`src/rtl/seg_display_monitor.sv`:
```
// Receiver for the multiplexed seven-segment bus: filters scanned anode/segment
// lines, decodes each stable digit back to a hex nibble and reports full frames.
module seg_display_monitor #(
    parameter int unsigned STABLE_CYCLES = 4
) (
    input  logic        clk,
    input  logic        rst_n,
    input  logic [3:0]  an,
    input  logic [6:0]  seg,
    input  logic        dp,
    output logic [15:0] digits,
    output logic [3:0]  dps,
    output logic [3:0]  blank,
    output logic        frame_done,
    output logic        changed,
    output logic        seg_err,
    output logic        an_err
);

    localparam logic [7:0] N = 8'(STABLE_CYCLES);

    typedef enum logic [1:0] {IDLE, COUNT, HELD} state_t;

    logic [3:0]  an_q, an_p;
    logic [6:0]  seg_q, seg_p;
    logic        dp_q, dp_p;
    state_t      state_q, state_d;
    logic [7:0]  cnt_q, cnt_d;
    logic [15:0] digits_q, digits_d;
    logic [3:0]  dps_q, dps_d, blank_q, blank_d, seen_q, seen_d;
    logic [23:0] snap_q, snap_d;
    logic        snap_vld_q, snap_vld_d;
    logic        frame_done_q, frame_done_d, changed_q, changed_d;
    logic        seg_err_q, seg_err_d, an_err_q, an_err_d;

    logic        same, hit, onehot, cap, legal, is_blank;
    logic [1:0]  pos;
    logic [3:0]  nib;

    always_comb begin
        same  = {an_q, seg_q, dp_q} == {an_p, seg_p, dp_p};
        cnt_d = same ? ((cnt_q >= N) ? N : cnt_q + 8'd1) : 8'd1;
        // a saturated counter on an unchanged sample is the same interval, not a new hit
        hit   = (cnt_d == N) && !(same && cnt_q == N);

        onehot = 1'b1;
        pos    = 2'd0;
        case (an_q)
            4'b1110: pos = 2'd0;
            4'b1101: pos = 2'd1;
            4'b1011: pos = 2'd2;
            4'b0111: pos = 2'd3;
            default: onehot = 1'b0;
        endcase

        legal    = 1'b1;
        is_blank = 1'b0;
        nib      = 4'h0;
        case (seg_q)
            7'h40: nib = 4'h0;
            7'h79: nib = 4'h1;
            7'h24: nib = 4'h2;
            7'h30: nib = 4'h3;
            7'h19: nib = 4'h4;
            7'h12: nib = 4'h5;
            7'h02: nib = 4'h6;
            7'h78: nib = 4'h7;
            7'h00: nib = 4'h8;
            7'h10: nib = 4'h9;
            7'h08: nib = 4'hA;
            7'h03: nib = 4'hB;
            7'h46: nib = 4'hC;
            7'h21: nib = 4'hD;
            7'h06: nib = 4'hE;
            7'h0E: nib = 4'hF;
            7'h7F: begin legal = 1'b0; is_blank = 1'b1; end
            default: legal = 1'b0;
        endcase

        cap = 1'b0;
        if (!onehot) begin
            state_d = IDLE;
        end else if (hit) begin
            cap     = 1'b1;
            state_d = HELD;
        end else if (state_q == HELD && same) begin
            state_d = HELD;
        end else begin
            state_d = COUNT;
        end
        an_err_d = !onehot && (an_q != 4'hF) && hit;

        frame_done_d = (seen_q == 4'hF);
        changed_d    = frame_done_d && (!snap_vld_q || ({digits_q, dps_q, blank_q} != snap_q));
        snap_d       = frame_done_d ? {digits_q, dps_q, blank_q} : snap_q;
        snap_vld_d   = snap_vld_q | frame_done_d;

        // the frame clear comes first so a coincident capture survives it
        seen_d    = frame_done_d ? 4'h0 : seen_q;
        digits_d  = digits_q;
        dps_d     = dps_q;
        blank_d   = blank_q;
        seg_err_d = 1'b0;
        if (cap) begin
            if (legal || is_blank) begin
                if (legal) digits_d[{pos, 2'b00} +: 4] = nib;
                blank_d[pos] = is_blank;
                dps_d[pos]   = !dp_q;
                seen_d[pos]  = 1'b1;
            end else begin
                seg_err_d = 1'b1;
            end
        end
    end

    always_ff @(posedge clk or negedge rst_n) begin
        if (!rst_n) begin
            an_q         <= 4'hF;
            seg_q        <= 7'h7F;
            dp_q         <= 1'b1;
            an_p         <= 4'hF;
            seg_p        <= 7'h7F;
            dp_p         <= 1'b1;
            state_q      <= IDLE;
            cnt_q        <= 8'd0;
            digits_q     <= 16'h0;
            dps_q        <= 4'h0;
            blank_q      <= 4'hF;
            seen_q       <= 4'h0;
            snap_q       <= 24'h0;
            snap_vld_q   <= 1'b0;
            frame_done_q <= 1'b0;
            changed_q    <= 1'b0;
            seg_err_q    <= 1'b0;
            an_err_q     <= 1'b0;
        end else begin
            an_q         <= an;
            seg_q        <= seg;
            dp_q         <= dp;
            an_p         <= an_q;
            seg_p        <= seg_q;
            dp_p         <= dp_q;
            state_q      <= state_d;
            cnt_q        <= cnt_d;
            digits_q     <= digits_d;
            dps_q        <= dps_d;
            blank_q      <= blank_d;
            seen_q       <= seen_d;
            snap_q       <= snap_d;
            snap_vld_q   <= snap_vld_d;
            frame_done_q <= frame_done_d;
            changed_q    <= changed_d;
            seg_err_q    <= seg_err_d;
            an_err_q     <= an_err_d;
        end
    end

    assign digits     = digits_q;
    assign dps        = dps_q;
    assign blank      = blank_q;
    assign frame_done = frame_done_q;
    assign changed    = changed_q;
    assign seg_err    = seg_err_q;
    assign an_err     = an_err_q;

endmodule

```
`config.mk`:
```
export PLATFORM = asap7
export DESIGN_NAME = seg_display_monitor
export DESIGN_NICKNAME = d
export VERILOG_FILES = /design/src/rtl/seg_display_monitor.sv
export SDC_FILE = /design/constraint.sdc
export NUM_CORES = 1
export LEC_CHECK = 0
export BUFFER_PORTS_ARGS = -buffer_cell BUFx4_ASAP7_75t_R
export CAP_MARGIN = 30
export CORE_UTILIZATION = 35
export CORNER = BC
export CTS_BUF_LIST = BUFx4_ASAP7_75t_R BUFx8_ASAP7_75t_R
export CTS_CLUSTER_SIZE = 8
export DETAILED_ROUTE_END_ITERATION = 8
export PLACE_DENSITY = 0.62
export SYNTH_ARGS = -nofsm -noshare
export SYNTH_HDL_FRONTEND = slang
export SYNTH_SLANG_ARGS = --single-unit
```
`constraint.sdc`:
```
# times in ps, capacitances in fF
create_clock -name clk -period 465 [get_ports clk]
set_input_delay 116.25 -clock clk [delete_from_list [all_inputs] [get_ports clk]]
set_output_delay 116.25 -clock clk [all_outputs]
set_load 5 [all_outputs]
```
==> results.yml, run 1 <==
synthesis:
  yosys_warnings: 1
  syn_avg_cell_area_um2: 0.1620
  yosysSeqAreaShare_pct: 50.91
  yosys_register_bits: 84
  syn_inst: 386
  synth_area_um2: 62.55
  ys_types: 40
sta:
  period_needed_ps: 322.3
  clock_skew_ps: 3.051
  setup_ws_ps: 142.7
  tightestPinTransition_ps: 230.8
  slew_viol_final: 0
  setup_viol: 0
  tns_ps: 0
  grt_setup_unrepaired: "false"
  fin_crit_sh_pct: 69.32
  hold_viol: 0
  slew_headroom_pct: 27.89
  max_freq_ghz: 3.102
setup_path:
  crit_type: "reg2reg"
  required_ps: 500
  worstReg2RegStart: "seg_q[2]"
  cp-end-kind: "register"
  critPathArrivalTime_ps: 357
  crit_fanout: 32
  critPathLaunch: "seg_q[2]"
  worst_setup_path_start_kind: "register"
die:
  io_pins: 42
  die_area_um2: 236.2
  die_h_um: 15.37
  core_um2: 176.5
  num_rows: 49
  fp.dieW_um: 15.37
  initial_utilization_pct: 35.45
placed_design:
  portBuffers: 41
  preCtsSetupSlack_ps: 153.9
  dpl.hpwl_um: 815.3
  place_area_um2: 71.19
  place_inst: 586
  gp_congestion: 0.5705
layout:
  n_antenna_cell: 0
  area_delta_synth_final_pct: 16.53
  multi_input_comb_area_um2: 26.08
  fill_cells: 878
  finalInstanceArea_um2: 72.89
  final_cells: 602
  drive_gt1_share_pct: 27.38
  layout_common_cells: "84 x DFFASRHQNx1, 84 x TIEHIx1, 55 x INVx1, 50 x BUFx4, 36 x OA21x2"
  nets: 513
  regArea_um2: 31.84
routing:
  drt_iter0_markers: 91
  ant_nets: 0
  wire_per_inst_um: 1.847
  top_layer: "M5"
  drc: 0
  vias: 3955
  drtPass1Iterations: 3
  wl_m3_um: 571
  wl_m4_um: 88
  wirelength_um: 1112
  via_per_inst: 6.570
  wl_m2_um: 427
power_and_ir_drop:
  powerDensity_mw_per_mm2: 5267
  design_power_total_mw: 0.3839
  vdd_drop_max_mv: 1.641
  cellLeakagePower_nw: 35.39
clock_network:
  cts_hold_buf: 0
  h-tree-depth: 3
  cts_root_buffer: "BUFx4"
  cts_setup_buffers: 0
  cts.path.max_buffers: 2
  ctsResizeCount: 0
  clock-sinks: 84
  cts_buffers: 9
  clock_latency_ps: 49
  path_clk_slew_ps: 19
  cts_tree: "done"
global_routing:
  grt_overflow_total: 0
  track_usage_pct: 6.066
  grt_pass1_vias: 3636
  grt_start_max_net_pins: 85
  grt_pass1_wl_um: 1801
worst_hold_path:
  min_from: "snap_vld_q"
  hold_path.class: "reg2reg"
outcome:
  status: "finished clean"
job:
  cap_viol_max_count: 0
## per-layer routing
metal | GRT usage [%] | vias up
M7 | 0 | -
M6 | 0 | 0
M5 | 1.364 | 0
M4 | 2.624 | 39
M3 | 12.44 | 207
M2 | 13.17 | 2251
M1 | - | 1458
## final timing paths
| kind | to | slack [ps] | depth (start not counted) |
|---|---|---|---|
| worst max-delay path | digits[0] | 143 | 6 |
| worst min-delay path | snap_vld_q | 37 | 1 |
| worst max register to register | digits[0] | 143 | 6 |
| worst min register to register | snap_vld_q | 37 | 1 |
| max in group asynchronous | seg_p[5] | 267 | 1 |
| min in group asynchronous | snap_q[23] | 85 | 1 |
## state kept, by name (all words and copies together), names as in the netlist, 3 cells and up
name,cells
an_q,4
digits,16
seg_q,7
seg_p,7
snap_q,24
dps,4
seen_q,4
cnt_q,3
an_p,4
blank,4
## worst max-delay path, cell delays in order, from the launching register on
cell	delay, ps
DFFASRHQNx1	71
INVx1	23
AND5x1	26
AOI22x1	15
AND4x1	100
AOI211x1	44
AOI21x1	16
## per-stage QoR
stage / util, % / hold slack [ps]
4_1_cts: 41.30 / 37.50
3_5_place_dp: 40.35 / 37.36
3_3_place_gp: 40.35 / 37.34
5_1_grt: 41.30 / 38.80
6_report: 41.30 / 37.11
2_1_floorplan: - / 35.95
## layout make-up
class                      count  area share (%)
sequential                    84           43.69
multi-input combinational    222           35.79
timing repair buffer          42           5.861
tie                           84           5.041
tap                           98           3.921
inverter                      56           3.381
clock buffer                  11           1.740
clock inverter                 5          0.5801
## power breakdown
part / leakage [nW] / total [mW] / internal [mW] / switching, mW
combinational: 25.3 / 0.0375 / 0.0141 / 0.0234
sequential: 8.84 / 0.176 / 0.170 / 0.00648
clock: 1.30 / 0.170 / 0.0719 / 0.0983
total: 35.4 / 0.384 / 0.256 / 0.128
## synthesized netlist by cell type (all sizes together)
cell type	number	area share (%)
DFFASRHQN	84	51
INV	56	3.9
OA21	36	5.9
NAND2	28	3.9
XOR2	25	6.4
BUF	23	3.4
AOI21	20	3.7
AO21	15	2.2
AOI211	13	3.6
OR4	12	2.0
AND3	10	1.4
AND4	9	1.5
AO221	8	1.9
OR3	8	1.2
OAI21	5	0.93
AND2	4	0.56
AO22	4	0.84
AO211	3	1.1
NOR2	3	0.42
OR5	3	0.56
AND5	2	0.37
AO32	2	0.37
MAJ	2	0.42
NAND3	2	0.51
OR2	2	0.33
AO222	1	0.28
AOI221	1	0.33
AOI22	1	0.23
NOR3	1	0.26
OAI22	1	0.23
TIEHI	1	0.070
XNOR2	1	0.26
## cells by family after synthesis
logic type                 Yosys count  synth area share, %
other                                1              0.06993
xor gates and xnor gates            26                6.690
buffers and inverters               79                7.319
DFF                                 84                50.91
and+or+nand+nor                     84                12.96
adders and majority gates            2               0.4196
AOI/OAI and AO/OA                  110                21.63
(Power assumes the default switching activity.)
==> run 2, diff against run 1 <==
==> constraint.sdc (replaced) <==
# times in ps, capacitances in fF
create_clock -name clk -period 300 [get_ports clk]
set_input_delay 75 -clock clk [delete_from_list [all_inputs] [get_ports clk]]
set_output_delay 75 -clock clk [all_outputs]
set_load 5 [all_outputs]
==> results.yml, run 2 (synthesized netlist as in run 1, its figures left out) <==
power_and_ir_drop:
  cellLeakagePower_nw: 36.20
  powerDensity_mw_per_mm2: 7931
  design_power_total_mw: 0.5844
  vdd_drop_max_mv: 2.489
routing:
  drc: 0
  wire_per_inst_um: 1.830
  vias: 3927
  wl_m3_um: 574
  wirelength_um: 1120
  drt_iter0_markers: 141
  wl_m2_um: 437
  drtPass1Iterations: 4
  via_per_inst: 6.417
  wl_m4_um: 86
  ant_nets: 0
  top_layer: "M5"
clock_network:
  clock_latency_ps: 49
  clock-sinks: 84
  cts_tree: "done"
  h-tree-depth: 3
  cts_buffers: 9
  cts_setup_buffers: 0
  cts_hold_buf: 0
  path_clk_slew_ps: 21
  cts_root_buffer: "BUFx4"
  ctsResizeCount: 0
  cts.path.max_buffers: 2
placed_design:
  gp_congestion: 0.5824
  place_area_um2: 72.13
  preCtsSetupSlack_ps: 28.86
  dpl.hpwl_um: 853.2
  portBuffers: 41
sta:
  grt_setup_unrepaired: "false"
  setup_viol: 0
  slew_headroom_pct: 36.34
  fin_crit_sh_pct: 92.74
  tightestPinTransition_ps: 203.7
  hold_viol: 0
  setup_ws_ps: 21.77
  max_freq_ghz: 3.594
  slew_viol_final: 0
  period_needed_ps: 278.2
  clock_skew_ps: 3.899
  tns_ps: 0
die:
  die_h_um: 15.37
  io_pins: 42
  core_um2: 176.5
  initial_utilization_pct: 35.45
  fp.dieW_um: 15.37
  die_area_um2: 236.2
  num_rows: 49
layout:
  n_antenna_cell: 0
  nets: 523
  layout_common_cells: "84 x DFFASRHQNx1, 84 x TIEHIx1, 55 x INVx1, 50 x BUFx4, 36 x OA21x2"
  largest_register: "snap_q"
  fill_cells: 847
  area_delta_synth_final_pct: 17.81
  finalInstanceArea_um2: 73.69
  largest_reg_flops: 24
  drive_gt1_share_pct: 28.79
global_routing:
  grt_start_max_net_pins: 59
  grt_overflow_total: 0
  track_usage_pct: 6.204
  grt_pass1_wl_um: 1847
  grt_pass1_vias: 3672
setup_path:
  critPathArrivalTime_ps: 313
  required_ps: 335
  rr_worst_depth: 6
  rr_endpoint: "digits[7]"
  crit_fanout: 10
  worst_setup_path_start_kind: "register"
  rrSetupSlack_ps: 22
  cp-end-kind: "register"
  worstReg2RegStart: "seg_q[4]"
  crit_type: "reg2reg"
job:
  cap_viol_max_count: 0
worst_hold_path:
  min_from: "seg[6]"
  min_to: "seg_q[6]"
  hold_path.class: "in2reg"
  min_delay_path_depth: 1
outcome:
  status: "finished clean"
[run 2: worst max path at each step]
stage	endpoint	start	cells past startpoint	slack (ps)
3_3_place_gp	digits[6]	seg_q[4]	6	31
5_1_grt	digits[7]	seg_q[4]	6	18
2_1_floorplan	digits[10]	an_q[0]	7	56
6_report	digits[7]	seg_q[4]	6	22
4_1_cts	digits[7]	seg_q[4]	6	23
3_5_place_dp	digits[7]	seg_q[4]	6	29
[run 2: per-layer routing]
metal  GRT usage [%]  vias up
M3             12.45      175
M4             2.437       29
M5             1.382        0
M1                 -     1478
M2             14.05     2245
M6                 0        0
M7                 0        -
[run 2: cell type report]
type,count,area [um^2],area share [%]
clock buffer,10,1.094,1.484
clock inverter,6,0.4666,0.6332
inverter,56,2.464,3.344
multi-input combinational,222,26.08,35.40
sequential,84,31.84,43.21
tap,98,2.858,3.878
tie,84,3.674,4.986
timing repair buffer,52,5.205,7.064
[run 2: metrics by stage]
stage	instances	hold slack (ps)	utilization, %
after floorplan	469	35.95	-
after global placement	596	37.34	40.87
after detailed placement	596	37.57	40.87
after CTS	612	25.44	41.76
after global routing	612	23.21	41.76
final	612	27.13	41.76
[run 2: critical path, cell delays in order (launching register included)]
cell         delay [ps]
DFFASRHQNx1          68
XOR2x2               28
OR4x1                29
OR4x2                37
OR5x1                57
AO21x1               30
AOI21x1              11
[run 2: power by group]
part / switching, mW / internal [mW] / total [mW]
logic: 0.0407 / 0.0251 / 0.0659
registers: 0.00605 / 0.263 / 0.269
clock network: 0.152 / 0.0977 / 0.250
==> run 3, diff against run 2 <==
--- a/config.mk
+++ b/config.mk
@@ -5,7 +5,7 @@
 export SDC_FILE = /design/constraint.sdc
 export NUM_CORES = 1
 export LEC_CHECK = 0
-export BUFFER_PORTS_ARGS = -buffer_cell BUFx4_ASAP7_75t_R
+export BUFFER_PORTS_ARGS = -buffer_cell BUFx2_ASAP7_75t_R
 export CAP_MARGIN = 30
 export CORE_UTILIZATION = 35
 export CORNER = BC
==> results.yml, run 3 (synthesized netlist as in run 1, its figures left out) <==
outcome:
  status: "finished clean"
die:
  die_h_um: 15.37
  num_rows: 49
  die_area_um2: 236.2
  io_pins: 42
  core_um2: 176.5
  initial_utilization_pct: 35.45
  fp.dieW_um: 15.37
power_and_ir_drop:
  powerDensity_mw_per_mm2: 8047
  design_power_total_mw: 0.5855
  vdd_drop_max_mv: 2.503
  cellLeakagePower_nw: 34.90
global_routing:
  grt_pass1_wl_um: 1840
  track_usage_pct: 6.178
  grt_overflow_total: 0
  grt_start_max_net_pins: 39
  grt_pass1_vias: 3717
routing:
  wire_per_inst_um: 1.816
  drtPass1Iterations: 4
  drt_iter0_markers: 135
  wirelength_um: 1115
  wl_m4_um: 82
  wl_m3_um: 583
  via_per_inst: 6.388
  vias: 3922
  drc: 0
  ant_nets: 0
  wl_m2_um: 430
layout:
  fill_cells: 861
  drive_gt1_share_pct: 29.07
  n_antenna_cell: 0
  largest_register: "snap_q"
  nets: 525
  fin_util_pct: 41.23
  final_cells: 614
  area_delta_synth_final_pct: 16.32
  layout_common_cells: "84 x DFFASRHQNx1, 84 x TIEHIx1, 55 x INVx1, 41 x BUFx2, 36 x OA21x2"
  regArea_um2: 31.84
  multi_input_comb_area_um2: 26.08
  largest_reg_flops: 24
sta:
  slew_headroom_pct: 58.52
  fin_crit_sh_pct: 89.63
  clock_skew_ps: 3.513
  grt_setup_unrepaired: "false"
  setup_viol: 0
  max_freq_ghz: 3.719
  slew_viol_final: 0
  period_needed_ps: 268.9
  hold_ws_ps: 22.83
  tns_ps: 0
  tightestPinTransition_ps: 132.7
  hold_viol: 0
setup_path:
  crit_chain: "XOR2x2, OR4x1, OR4x2, OR5x1, AO21x1, AOI21x1"
  slowest_delay_ps: 59
  required_ps: 334
  critPathArrivalTime_ps: 303
  cp.depth: 6
  slowest_stage: "DFFASRHQNx1"
  rr_worst_depth: 6
  worst_setup_path_start_kind: "register"
  crit_fanout: 8
  crit_family: "simple AND/OR/NAND/NOR gates"
  crit_type: "reg2reg"
  cp-end-kind: "register"
  cp_num_buf_inv: 0
clock_network:
  cts_root_buffer: "BUFx4"
  cts.path.max_buffers: 2
  cts_buffers: 9
  clock-sinks: 84
  h-tree-depth: 3
  path_clk_slew_ps: 19
  clock_latency_ps: 49
  cts_hold_buf: 0
  ctsResizeCount: 0
  cts_setup_buffers: 0
  cts_tree: "done"
placed_design:
  place_inst: 598
  portBuffers: 41
  dpl.hpwl_um: 854.4
  gp_congestion: 0.5744
job:
  cap_viol_max_count: 0
worst_hold_path:
  min_delay_path_depth: 1
  hold_path.class: "in2reg"
-- run 3: worst register-to-register path, stage by stage (launching register included) --
cell         delay, ps
DFFASRHQNx1         59
XOR2x2              29
OR4x1               29
OR4x2               37
OR5x1               57
AO21x1              33
AOI21x1             11
-- run 3: area by class of cell --
type | count | share of cell area (%)
flip-flops and latches | 84 | 43.77
clock buffers | 12 | 1.784
inverters | 56 | 3.387
multi-input cells | 222 | 35.85
tie cells | 84 | 5.050
repair buffers | 54 | 5.832
clock inverters | 4 | 0.4008
well taps | 98 | 3.928
-- run 3: per-layer routing --
metal / track usage, % / up-vias / part of all wire, %
M1: - / 1483 / -
M2: 13.89 / 2238 / 39
M3: 12.61 / 174 / 52
M4: 2.573 / 27 / 7.4
M5: 1.063 / 0 / 1.6
M6: 0 / 0 / 0
M7: 0 / - / 0
-- run 3: path summary, 6_finish.rpt --
path	startpoint	end	slack, ps
min reg2reg	seen_q[0]	seen_q[0]	38
max	an_q[0]	digits[7]	31
min in group asynchronous	rst_n	snap_vld_q	33
max in group asynchronous	rst_n	blank[2]	178
min	seg[4]	seg_q[4]	23
max reg2reg	an_q[0]	digits[7]	31
-- run 3: stage by stage --
stage | setup slack (ps) | instance area, um^2
floorplan | 55.73 | 66.18
global placement | 40.53 | 71.17
detailed placement | 36.39 | 71.17
CTS | 31.89 | 72.75
global route | 25.50 | 72.75
finish | 31.10 | 72.75
-- run 3: power breakdown --
group	switching, mW	leakage, nW	internal (mW)
clock	0.143	1.19	0.108
combinational	0.0419	24.9	0.0238
sequential	0.00535	8.84	0.263
total	0.190	34.9	0.395
